### src/rtl/t2mi_byte_packer.sv
// Serial byte -> DATA_WIDTH word packer feeding the parallel T2MI parser; in_sop realigns so 0x47 lands in lane 0.
// Optional live statistics counters are built when T2MI_PACKER_STATS_EN is defined.

module t2mi_packer_lane #(
  parameter int BYTE_WIDTH = 8
) (
  input  logic                  clk,
  input  logic                  rst,
  input  logic                  wr,
  input  logic                  clr,
  input  logic [BYTE_WIDTH-1:0] din,
  output logic [BYTE_WIDTH-1:0] q,
  output logic                  v
);
  // A write wins over clear so a realign can empty the word and seed lane 0 in one cycle.
  always_ff @(posedge clk) begin
    if (rst) begin
      q <= '0;
      v <= 1'b0;
    end else if (wr) begin
      q <= din;
      v <= 1'b1;
    end else if (clr) begin
      q <= '0;
      v <= 1'b0;
    end
  end
endmodule

module t2mi_byte_packer #(
  parameter int DATA_WIDTH   = 64,
  parameter int BYTE_WIDTH   = 8,
  parameter int NUM_BYTES    = DATA_WIDTH / BYTE_WIDTH,
  parameter int IDLE_TIMEOUT = 16
) (
  input  logic                  clk,
  input  logic                  rst,
  input  logic                  in_valid,
  input  logic [BYTE_WIDTH-1:0] in_data,
  input  logic                  in_sop,
  output logic                  in_ready,
  input  logic                  flush,
  output logic                  out_valid,
  output logic [DATA_WIDTH-1:0] out_data,
  output logic [NUM_BYTES-1:0]  out_byte_enable,
  output logic [31:0]           words_out,
  output logic [31:0]           partial_words,
  output logic [31:0]           bytes_in
);
  localparam int              LW      = $clog2(NUM_BYTES);
  localparam logic [LW-1:0]   LAST    = LW'(NUM_BYTES - 1);
  localparam bit              TO_EN   = (IDLE_TIMEOUT != 0);
  localparam logic [15:0]     TO_LAST = TO_EN ? 16'(IDLE_TIMEOUT - 1) : 16'd0;

  typedef struct packed {
    logic                  vld;
    logic [DATA_WIDTH-1:0] data;
    logic [NUM_BYTES-1:0]  be;
  } word_t;

  logic [LW-1:0]                        lane_idx, lane_idx_n;
  logic [15:0]                          idle_cnt, idle_cnt_n;
  logic                                 pend, pend_n;
  logic [NUM_BYTES-1:0][BYTE_WIDTH-1:0] lane_q, cur_data;
  logic [NUM_BYTES-1:0]                 lane_v, cur_mask, lane_wr;
  logic                                 clr_all, store, realign, last_lane, expire;
  word_t                                emit, out_q;

  assign in_ready  = !pend;
  assign store     = in_valid && !pend;
  assign realign   = store && in_sop && (lane_idx != '0);
  assign last_lane = (lane_idx == LAST);
  assign expire    = TO_EN && (lane_idx != '0) && (idle_cnt == TO_LAST);

  genvar k;
  generate
    for (k = 0; k < NUM_BYTES; k++) begin : g_lane
      t2mi_packer_lane #(.BYTE_WIDTH(BYTE_WIDTH)) u_lane (
        .clk (clk),
        .rst (rst),
        .wr  (lane_wr[k]),
        .clr (clr_all),
        .din (in_data),
        .q   (lane_q[k]),
        .v   (lane_v[k])
      );
    end
  endgenerate

  // Accumulator as it would look with this cycle's byte merged in (used when it emits at once).
  always_comb begin
    cur_data = lane_q;
    cur_mask = lane_v;
    if (store && !realign) begin
      cur_data[lane_idx] = in_data;
      cur_mask[lane_idx] = 1'b1;
    end
  end

  always_ff @(posedge clk) begin
    if (rst) begin
      lane_idx <= '0;
      idle_cnt <= '0;
      pend     <= 1'b0;
    end else begin
      lane_idx <= lane_idx_n;
      idle_cnt <= idle_cnt_n;
      pend     <= pend_n;
    end
  end

  always_comb begin
    lane_idx_n = lane_idx;
    pend_n     = 1'b0;
    if (pend)
      lane_idx_n = '0;
    else if (realign) begin
      lane_idx_n = LW'(1);
      pend_n     = flush;
    end else if (store)
      lane_idx_n = (last_lane || flush) ? '0 : lane_idx + 1'b1;
    else if (flush || expire)
      lane_idx_n = '0;
    idle_cnt_n = (store || emit.vld || lane_idx == '0) ? '0 : idle_cnt + 1'b1;
  end

  // Emission select and lane write/clear strobes; a pending sop byte is already sitting in lane 0.
  always_comb begin
    emit    = '0;
    lane_wr = '0;
    clr_all = 1'b0;
    if (pend || realign) begin
      emit.vld   = 1'b1;
      emit.data  = lane_q;
      emit.be    = lane_v;
      clr_all    = 1'b1;
      lane_wr[0] = realign;
    end else if (store) begin
      if (last_lane || flush) begin
        emit.vld  = 1'b1;
        emit.data = cur_data;
        emit.be   = cur_mask;
        clr_all   = 1'b1;
      end else
        lane_wr[lane_idx] = 1'b1;
    end else if ((flush || expire) && lane_idx != '0) begin
      emit.vld  = 1'b1;
      emit.data = lane_q;
      emit.be   = lane_v;
      clr_all   = 1'b1;
    end
  end

  always_ff @(posedge clk) begin
    if (rst)
      out_q <= '0;
    else begin
      out_q.vld <= emit.vld;
      if (emit.vld) begin
        out_q.data <= emit.data;
        out_q.be   <= emit.be;
      end
    end
  end

  assign out_valid       = out_q.vld;
  assign out_data        = out_q.data;
  assign out_byte_enable = out_q.be;

`ifdef T2MI_PACKER_STATS_EN
  logic [31:0] words_q, partial_q, bytes_q;

  always_ff @(posedge clk) begin
    if (rst) begin
      words_q   <= '0;
      partial_q <= '0;
      bytes_q   <= '0;
    end else begin
      if (store)
        bytes_q <= bytes_q + 32'd1;
      if (emit.vld) begin
        words_q <= words_q + 32'd1;
        if (emit.be != '1)
          partial_q <= partial_q + 32'd1;
      end
    end
  end

  assign words_out     = words_q;
  assign partial_words = partial_q;
  assign bytes_in      = bytes_q;
`else
  assign words_out     = 32'd0;
  assign partial_words = 32'd0;
  assign bytes_in      = 32'd0;
`endif
endmodule
### config.mk
export PLATFORM = asap7
export DESIGN_NAME = t2mi_byte_packer
export DESIGN_NICKNAME = d
export VERILOG_FILES = /design/src/rtl/t2mi_byte_packer.sv
export SDC_FILE = /design/constraint.sdc
export NUM_CORES = 1
export LEC_CHECK = 0
export BUFFER_PORTS_ARGS = -buffer_cell BUFx2_ASAP7_75t_R
export CAP_MARGIN = 20
export CORE_MARGIN = 1
export CORE_UTILIZATION = 56
export CORNER = BC
export DETAILED_ROUTE_END_ITERATION = 10
export PLACE_DENSITY = 0.92
export SKIP_LAST_GASP = 1
export SLEW_MARGIN = 20
export SYNTH_ARGS = -nofsm -noshare
export SYNTH_HDL_FRONTEND = slang
export SYNTH_SLANG_ARGS = --single-unit
### constraint.sdc
# times in ps, capacitances in fF
create_clock -name clk -period 300 [get_ports clk]
set_input_delay 60 -clock clk [delete_from_list [all_inputs] [get_ports clk]]
set_output_delay 60 -clock clk [all_outputs]
set_load 10 [all_outputs]
==> impl_metrics.ini, run 1 <==
[clock_tree]
clockBufferDepth = 2
cts_resized = 0
root_buffer = BUFx4
hold_buffers = 0
cts-buffers-inserted = 17
clock_sinks = 156
clk_latency_ps = 65
htreeDepth = 4
clk_pin_slew_ps = 11
cts_setup_buffers = 0
cts_tree = done

[placed_design]
placed_cell_area_um2 = 118
place.gp.congestion = 0.621
port_buffers = 86
place_inst = 1051
dp_slack_ps = 34.6
dp_hpwl_mm = 1.61

[worst_setup_path]
path_cells = BUFx3 -> AO32x2 -> NOR2x1 -> AOI21x1 -> AND3x4 -> AO221x1
crit_path_end_kind = flip-flop
crit_required_ps = 354
crit_buf_inv = 1
max_stage_delay_ps = 55
cp_top_family = compound AO/OA/AOI/OAI gates
path_max_fanout = 69
critPathArrivalTime_ps = 340
rr_startpoint = lane_idx[0]
cp-startpoint = lane_idx[0]
cp-start-kind = flip-flop
crit_path_top_delay_cell = DFFHQNx1
worstSetupPathType = flip-flop to flip-flop

[pwr]
vdd_ir_drop_max_mv = 5.99
power.density_nw_per_um2 = 14800
p_leak_nw = 76.3
power.total_mw = 1.82

[timing]
clock_skew_ps = 6.79
timing.slew.headroom_pct = 54.9
fin_tns_setup_ps = 0
hold_viol = 0
grt_setup_unrepaired = false
max_freq_mhz = 3500
fin_crit_sh_pct = 95.3
slew_violations = 0
tightest_slew_ps = 144
period_needed_ps = 286
finalWorstSetupSlack_ps = 14.1
setup_violations = 0

[synth]
synth_area_leaders = DFFHQNx1 (39%), OA211x2 (9.8%), BUFx2 (9.5%), AO32x1 (6.0%), AO221x1 (5.9%)
syn_inst = 919
synth_area_leader_cell = DFFHQNx1
yosys_warnings = 1
syn_area_per_cell_um2 = 0.127
synth_top_area_share_pct = 39.1
synth-seq-cells = 156
synth_cell_types = 40
syn_area_um2 = 116
yosysSeqAreaShare_pct = 39.1

[floorplanning]
die_area_um2 = 269
core_area_um2 = 206
rows = 53
pin_count = 183
die_y_um = 16.4
die_w_um = 16.4
start_util_pct = 56.6

[finish]
area_delta_synth_final_pct = 5.88
layoutNonFillerInstCount = 1080
mostFrequentLayoutCells = DFFHQNx1 (156), INVx1 (140), OA211x2 (98)
drive_gt1_share_pct = 29.4
num-fill-cells = 1016
num-nets-final = 977
regArea_um2 = 45.5
multi_input_area_um2 = 50.6
antennaDiodeCount = 0
final_common_cell = DFFHQNx1
fin_area_um2 = 123

[global_route]
grt-ovfl-total = 0
grt.total_usage_pct = 10.6
grt_pass1_vias = 7609
grt_pass1_wl_mm = 3.72
grt_max_degree = 70

[drt]
drc = 0
viasPerCell = 8.21
vias = 8863
routed_wl_mm = 2.43
wire_per_inst_um = 2.25
antenna_left = 0
first_pass_iters = 4
drt_iter0_drc = 389

[job]
max_cap_viol_count = 0

[hold_path]
min_path_type = primary input to flip-flop
hold_path.startpoint = rst

[status]
outcome = finished clean
power breakdown:
part	switching, mW	internal (mW)	total, mW	leakage (nW)
Sequential	0.00503	0.799	0.804	25.7
Clock	0.296	0.485	0.782	5.07
Combinational	0.199	0.0400	0.239	45.6
final timing paths:
path	end	slack [ps]	cells past startpoint
max	out_data[45]	14	6
min	out_byte_enable[1]	19	2
max reg2reg	out_data[45]	14	6
min reg2reg	out_data[15]	45	2
layout make-up:
type | instances | share of cell area [%]
Clock buffer | 26 | 4.23
Clock inverter | 3 | 0.178
Inverter | 141 | 5.02
Multi-Input combinational cell | 446 | 41.1
Sequential cell | 156 | 37.0
Tap cell | 106 | 2.51
Tie cell | 96 | 3.41
Timing Repair Buffer | 106 | 6.61
through the flow:
step                      hold slack (ps)  util [%]
after CTS                            19.4      59.9
after detailed placement             44.5      57.2
after global routing                 17.8      59.9
after floorplan                      42.7         -
after global placement               43.6      57.2
final                                18.7      59.9
cells in the mapped netlist:
master	count
OR3x1	8
AO222x2	4
AO31x2	1
NAND3x2	1
OA31x2	2
AND5x2	1
AO21x1	17
OA211x2	98
OAI21x1	7
AND3x2	1
AND5x1	2
BUFx3	13
BUFx12f	2
AO32x1	60
AND4x1	15
INVx1	141
BUFx2	151
AND4x2	1
NOR3x1	2
OR5x1	7
NOR2x1	15
TIELOx1	1
AO211x2	1
AO221x1	47
AO221x2	1
NAND2x1	62
AND3x1	25
AO22x1	15
AO32x2	1
OA21x2	14
OR4x1	7
OR2x2	5
XOR2x2	3
AOI211x1	6
BUFx6f	9
AND3x4	1
DFFHQNx1	156
AOI21x1	1
NAND2x2	1
AND2x2	14
registers in the layout, indices dropped and copies added, names as in the netlist:
| signal | cells |
|---|---|
| pend | 1 |
| out_byte_enable | 8 |
| lane_idx | 3 |
| out_valid | 1 |
| g_lane.u_lane.v | 7 |
| idle_cnt | 16 |
| out_data | 64 |
| g_lane.u_lane.q | 56 |
worst register-to-register path, stage by stage, from the launching register on:
cell and delay [ps]:
DFFHQNx1 55, BUFx3 27, AO32x2 30, NOR2x1 13, AOI21x1 30, AND3x4 47
AO221x1 74
metal layers:
metal / GRT usage [%] / wire (um) / vias up
M1: - / - / 3183
M2: 24.3 / 746 / 4556
M3: 20.3 / 1130 / 962
M4: 4.31 / 428 / 162
M5: 3.22 / 117 / 0
M6: 0 / 0 / 0
M7: 0 / 0 / -
cells by family after synthesis:
| kind of cell | count (synthesis) | synth area share (%) |
|---|---|---|
| buffers and inverters | 316 | 17.3 |
| AO/OA/AOI/OAI | 275 | 29.3 |
| AND/OR/NAND/NOR | 168 | 13.8 |
| flip-flops | 156 | 39.1 |
| XOR/XNOR | 3 | 0.414 |
| other | 1 | 0.0376 |
(Power assumes the default switching activity.)
==> run 2, diff against run 1 <==
--- a/config.mk
+++ b/config.mk
@@ -7,11 +7,14 @@
 export LEC_CHECK = 0
 export BUFFER_PORTS_ARGS = -buffer_cell BUFx2_ASAP7_75t_R
 export CAP_MARGIN = 20
+export CELL_PAD_IN_SITES_DETAIL_PLACEMENT = 0
+export CELL_PAD_IN_SITES_GLOBAL_PLACEMENT = 2
 export CORE_MARGIN = 1
-export CORE_UTILIZATION = 56
+export CORE_UTILIZATION = 36
 export CORNER = BC
 export DETAILED_ROUTE_END_ITERATION = 10
-export PLACE_DENSITY = 0.92
+export GPL_TIMING_DRIVEN = 0
+export PLACE_DENSITY = 0.93
 export SKIP_LAST_GASP = 1
 export SLEW_MARGIN = 20
 export SYNTH_ARGS = -nofsm -noshare
==> impl_metrics.ini, run 2 (same netlist as run 1, synthesis figures left out) <==
[worst_setup_path]
max_stage_delay_ps = 56
worstSetupPathType = flip-flop to flip-flop
path_max_fanout = 10
crit_required_ps = 355
crit_top_cell = BUFx3
cp_top_family = buffers and inverters
crit_path_end_kind = flip-flop
cp-startpoint = lane_idx[0]
path_cells = BUFx3 -> NAND2x1 -> OR4x1 -> BUFx3 -> BUFx2 -> NOR2x1 -> AO22x1
rr_startpoint = lane_idx[0]
cp-start-kind = flip-flop
critPathArrivalTime_ps = 292
crit_buf_inv = 3
crit_path_top_delay_cell = DFFHQNx1

[timing]
tightest_slew_ps = 62.7
finalWorstSetupSlack_ps = 63.2
clock_skew_ps = 9.34
setup_violations = 0
slew_violations = 0
hold_viol = 0
max_freq_mhz = 4220
fin_tns_setup_ps = 0
grt_setup_unrepaired = false
fin_crit_sh_pct = 78.9
period_needed_ps = 237
timing.slew.headroom_pct = 80.4
whs_ps = 18.6

[drt]
viasPerCell = 7.38
first_pass_iters = 4
vias = 9300
drc = 0
wire_per_inst_um = 2.41
routed_wl_mm = 3.05
drt_iter0_drc = 428
antenna_left = 0

[pwr]
power.total_mw = 1.87
vdd_ir_drop_max_mv = 5.92
p_leak_nw = 87.6
power.density_nw_per_um2 = 13700

[global_route]
grt-ovfl-total = 0
grt.total_usage_pct = 8.99
grt_max_degree = 17
grt_pass1_vias = 8040
grt_pass1_wl_mm = 4.51

[finish]
num-nets-final = 1130
antennaDiodeCount = 0
mostFrequentLayoutCells = BUFx2 (235), DFFHQNx1 (156), INVx1 (141)
final_util_pct = 42.5
drive_gt1_share_pct = 39.0
largest_reg_flops = 64
area_delta_synth_final_pct = 16.9
final_common_cell = BUFx2
layoutNonFillerInstCount = 1261
fin_area_um2 = 136
num-fill-cells = 1667

[clock_tree]
cts_tree = done
cts_resized = 0
root_buffer = BUFx4
clock_sinks = 156
cts_setup_buffers = 0
clockBufferDepth = 2
htreeDepth = 4
clk_latency_ps = 68
hold_buffers = 0
cts-buffers-inserted = 17
clk_pin_slew_ps = 13

[placed_design]
place.gp.congestion = 0.569
placed_cell_area_um2 = 130
dp_hpwl_mm = 2.19
place_inst = 1230
port_buffers = 84
dp_slack_ps = 38.5

[floorplanning]
die_area_um2 = 399
die_w_um = 20.0
die_y_um = 20.0
pin_count = 183
start_util_pct = 36.4
core_area_um2 = 319
rows = 66

[hold_path]
min_path_type = primary input to flip-flop
hold_path.startpoint = rst

[job]
max_cap_viol_count = 0

[status]
outcome = finished clean
## run 2: changes by cell type in the layout (fill, tap and decap cells not counted), sizes merged
cell / before / now
CKINVDC: 0 / 1
BUF: 132 / 281
INV: 144 / 149
## run 2: area by class of cell
cell class,instances,area [um^2],share of cell area (%)
plain buffers,175,14.0,10.3
clock buffers,22,4.39,3.23
clock inverters,9,1.11,0.815
inverters,141,6.17,4.54
multi-input cells,446,50.6,37.2
flip-flops and latches,156,45.5,33.5
well taps,132,3.85,2.83
tie cells,96,4.20,3.09
repair buffers,84,6.12,4.51
## run 2: routing by layer
| metal | share of wire (%) | track usage, % | wire (um) |
|---|---|---|---|
| M2 | 38 | 21.7 | 1160 |
| M3 | 47 | 17.4 | 1440 |
| M4 | 12 | 2.92 | 374 |
| M5 | 2.2 | 1.70 | 66 |
| M6 | 0.033 | 0 | 1 |
| M7 | 0 | 0 | 0 |
## run 2: where the power goes
group          leakage (nW)  internal (mW)  switching (mW)
Clock                  4.87          0.430           0.341
Sequential             25.7          0.797         0.00490
Combinational          57.1         0.0782           0.215
Total                  87.6           1.30           0.562
## run 2: path summary, 6_finish.rpt
| path | cells after the start | slack (ps) | to |
|---|---|---|---|
| max reg2reg | 7 | 63 | g_lane[4].u_lane.v |
| min | 2 | 19 | out_byte_enable[6] |
| max | 7 | 63 | g_lane[4].u_lane.v |
| min reg2reg | 2 | 45 | g_lane[2].u_lane.v |
## run 2: worst reg2reg max path: stages, from the launching register on
cell and delay, ps:
DFFHQNx1 56, BUFx3 27, NAND2x1 11, OR4x1 30, BUFx3 22, BUFx2 31, NOR2x1 28, AO22x1 23
==> run 3, diff against run 2 <==
--- a/config.mk
+++ b/config.mk
@@ -5,16 +5,17 @@
 export SDC_FILE = /design/constraint.sdc
 export NUM_CORES = 1
 export LEC_CHECK = 0
+export ABC_AREA = 1
 export BUFFER_PORTS_ARGS = -buffer_cell BUFx2_ASAP7_75t_R
 export CAP_MARGIN = 20
 export CELL_PAD_IN_SITES_DETAIL_PLACEMENT = 0
 export CELL_PAD_IN_SITES_GLOBAL_PLACEMENT = 2
 export CORE_MARGIN = 1
-export CORE_UTILIZATION = 36
+export CORE_UTILIZATION = 33
 export CORNER = BC
 export DETAILED_ROUTE_END_ITERATION = 10
 export GPL_TIMING_DRIVEN = 0
-export PLACE_DENSITY = 0.93
+export PLACE_DENSITY = 0.89
 export SKIP_LAST_GASP = 1
 export SLEW_MARGIN = 20
 export SYNTH_ARGS = -nofsm -noshare
==> constraint.sdc (replaced) <==
# times in ps, capacitances in fF
create_clock -name clk -period 210 [get_ports clk]
set_input_delay 42 -clock clk [delete_from_list [all_inputs] [get_ports clk]]
set_output_delay 42 -clock clk [all_outputs]
set_load 10 [all_outputs]
==> impl_metrics.ini, run 3 <==
[status]
outcome = complete, but fails checks
failed_checks = setup timing

[worst_setup_path]
path_max_fanout = 7
crit_buf_inv = 4
crit_path_end_kind = flip-flop
crit_required_ps = 270
cp_top_family = buffers and inverters
crit_path_top_delay_cell = DFFHQNx1
worstSetupPathType = flip-flop to flip-flop
max_stage_delay_ps = 38
cp-start-kind = flip-flop
path_cells = BUFx6f -> NAND3x2 -> NAND2x1 -> NOR2x1 -> AOI21x1 -> OAI21x1 -> NOR2x2 -> BUFx6f -> BUFx12f -> BUFx12f -> NAND3x1 -> AOI21x1
critPathArrivalTime_ps = 291

[timing]
finalWorstSetupSlack_ps = -21.6
max_freq_mhz = 4320
fin_crit_sh_pct = 110
tightest_slew_ps = 101
period_needed_ps = 232
setup_violations = 152
timing.slew.headroom_pct = 68.5
clock_skew_ps = 3.88
slew_violations = 0
hold_viol = 0
grt_setup_unrepaired = true

[synth]
synth_area_leader_cell = DFFHQNx1
synth_ff_type = DFFHQNx1
syn_area_per_cell_um2 = 0.122
synth_top_area_share_pct = 33.7
synth_cell_types = 34
synth_area_leaders = DFFHQNx1 (34%), AOI21x1 (15%), NAND2x1 (11%), BUFx2 (7.2%), INVx1 (5.5%)
yosys_warnings = 1
ys_top_cells_by_count = INVx1 (170), AOI21x1 (169), NAND2x1 (166)
syn_inst = 1110
async_reset_ff_share_pct = 0
syn_area_um2 = 135
yosysMostFrequentCell = INVx1
yosysSeqAreaShare_pct = 33.7
synth-seq-cells = 156

[floorplanning]
die_w_um = 22.2
pin_count = 183
die_y_um = 22.2
die_area_um2 = 494
start_util_pct = 33.5
core_area_um2 = 404
rows = 74

[placed_design]
dp_slack_ps = -52.7
place_inst = 1432
place.gp.congestion = 0.547
port_buffers = 79
dp_hpwl_mm = 2.33

[drt]
wire_per_inst_um = 2.14
drt_iter0_drc = 131
vias = 9691
routed_wl_mm = 3.27
viasPerCell = 6.33
antenna_left = 0
drc = 0
first_pass_iters = 4

[clock_tree]
clock_sinks = 156
cts_tree = done
root_buffer = BUFx4
clockBufferDepth = 2
cts-buffers-inserted = 17
clk_pin_slew_ps = 13
clk_latency_ps = 64
htreeDepth = 4

[pwr]
internal_power_mw = 2.02
power.total_mw = 2.90
p_switching_mw = 0.876
p_leak_nw = 118
power_frac_comb_pct = 20.6
seq_power_share_pct = 39.6
swShare_pct = 30.2
power.density_nw_per_um2 = 17100
vdd_ir_drop_max_mv = 6.61
power_frac_clock_pct = 39.8

[finish]
largest_reg_flops = 64
drive_gt1_share_pct = 32.8
antennaDiodeCount = 0
num-fill-cells = 2073
final_util_pct = 42.1
area_delta_synth_final_pct = 25.6
final_common_cell = BUFx2
mostFrequentLayoutCells = BUFx2 (208), AOI21x1 (169), INVx1 (165)
layoutNonFillerInstCount = 1532
num-nets-final = 1387

[global_route]
grt.total_usage_pct = 8.00
grt_max_degree = 17
grt-ovfl-total = 0
grt_pass1_vias = 8978
grt_pass1_wl_mm = 4.97

[job]
max_cap_viol_count = 0

[hold_path]
min_path_type = primary input to flip-flop
run 3: cell type report:
class                           instances  area (um^2)  share of cell area [%]
Tap cell                              148         4.32                    2.54
Buffer                                155         14.2                    8.39
Timing Repair Buffer                  151         14.2                    8.36
Clock buffer                           26         5.28                    3.11
Sequential cell                       156         45.5                    26.8
Clock inverter                          3        0.219                   0.129
Inverter                              180         8.40                    4.95
Tie cell                               96         4.20                    2.47
Multi-Input combinational cell        617         73.4                    43.2
run 3: cell families after synthesis:
logic type | count (synthesis) | synth area share, %
compound gates | 301 | 27.1
xor+xnor | 3 | 0.356
buf+inv | 336 | 14.9
flops | 156 | 33.7
other cells | 1 | 0.0324
simple gates | 313 | 24.0
run 3: worst reg2reg max path, delay by kind of cell, from the launching register on:
family / cells / stage delay (ps)
compound gates: 3 / 39
buf+inv: 4 / 83
flops: 1 / 38
simple gates: 5 / 68
run 3: power groups by stage:
| stage | Clock [mW] | Combinational [mW] | Sequential, mW |
|---|---|---|---|
| after CTS | 1.16 | 0.573 | 1.15 |
| final | 1.15 | 0.597 | 1.15 |
| after global routing | 1.20 | 0.616 | 1.15 |
| after detailed placement | 0 | 0.503 | 1.19 |
| after floorplan | 0 | 0.449 | 1.18 |
| after global placement | 0 | 0.504 | 1.19 |
run 3: path summary, 6_finish.rpt:
check | from | to | slack (ps) | depth (start not counted)
hold reg to reg | g_lane[6].u_lane.v | g_lane[6].u_lane.v | 36 | 1
setup reg to reg | lane_idx[1] | g_lane[3].u_lane.q[2] | -22 | 12
setup / recovery | lane_idx[1] | g_lane[3].u_lane.q[2] | -22 | 12
hold / removal | in_data[3] | g_lane[5].u_lane.q[3] | 7 | 3
run 3: timing repair:
item,in CTS,in global routing
hold endpoints to repair,1,0
cloned,10,1
pin swaps,16,28
setup endpoints to repair,151,152
setup buffers,38,22
hold buffers,1,0
resized for setup,81,42
run 3: routing by layer:
metal / vias to the layer above / wire length (um) / track usage, %
M1: 3867 / - / -
M2: 5248 / 1320 / 18.1
M3: 448 / 1610 / 16.0
M4: 128 / 233 / 2.47
M5: 0 / 105 / 2.24
M6: 0 / 0 / 0
M7: - / 0 / 0
run 3: metrics by stage:
| step | hold WS [ps] | setup TNS (ps) | cell area (um^2) |
|---|---|---|---|
| 4_1_cts | 2.30 | -1192 | 165 |
| 2_1_floorplan | 33.4 | -2153 | 140 |
| 6_report | 6.53 | -2108 | 170 |
| 5_1_grt | 4.57 | -3383 | 170 |
| 3_5_place_dp | 34.5 | -6376 | 151 |
| 3_3_place_gp | 34.3 | -6491 | 151 |
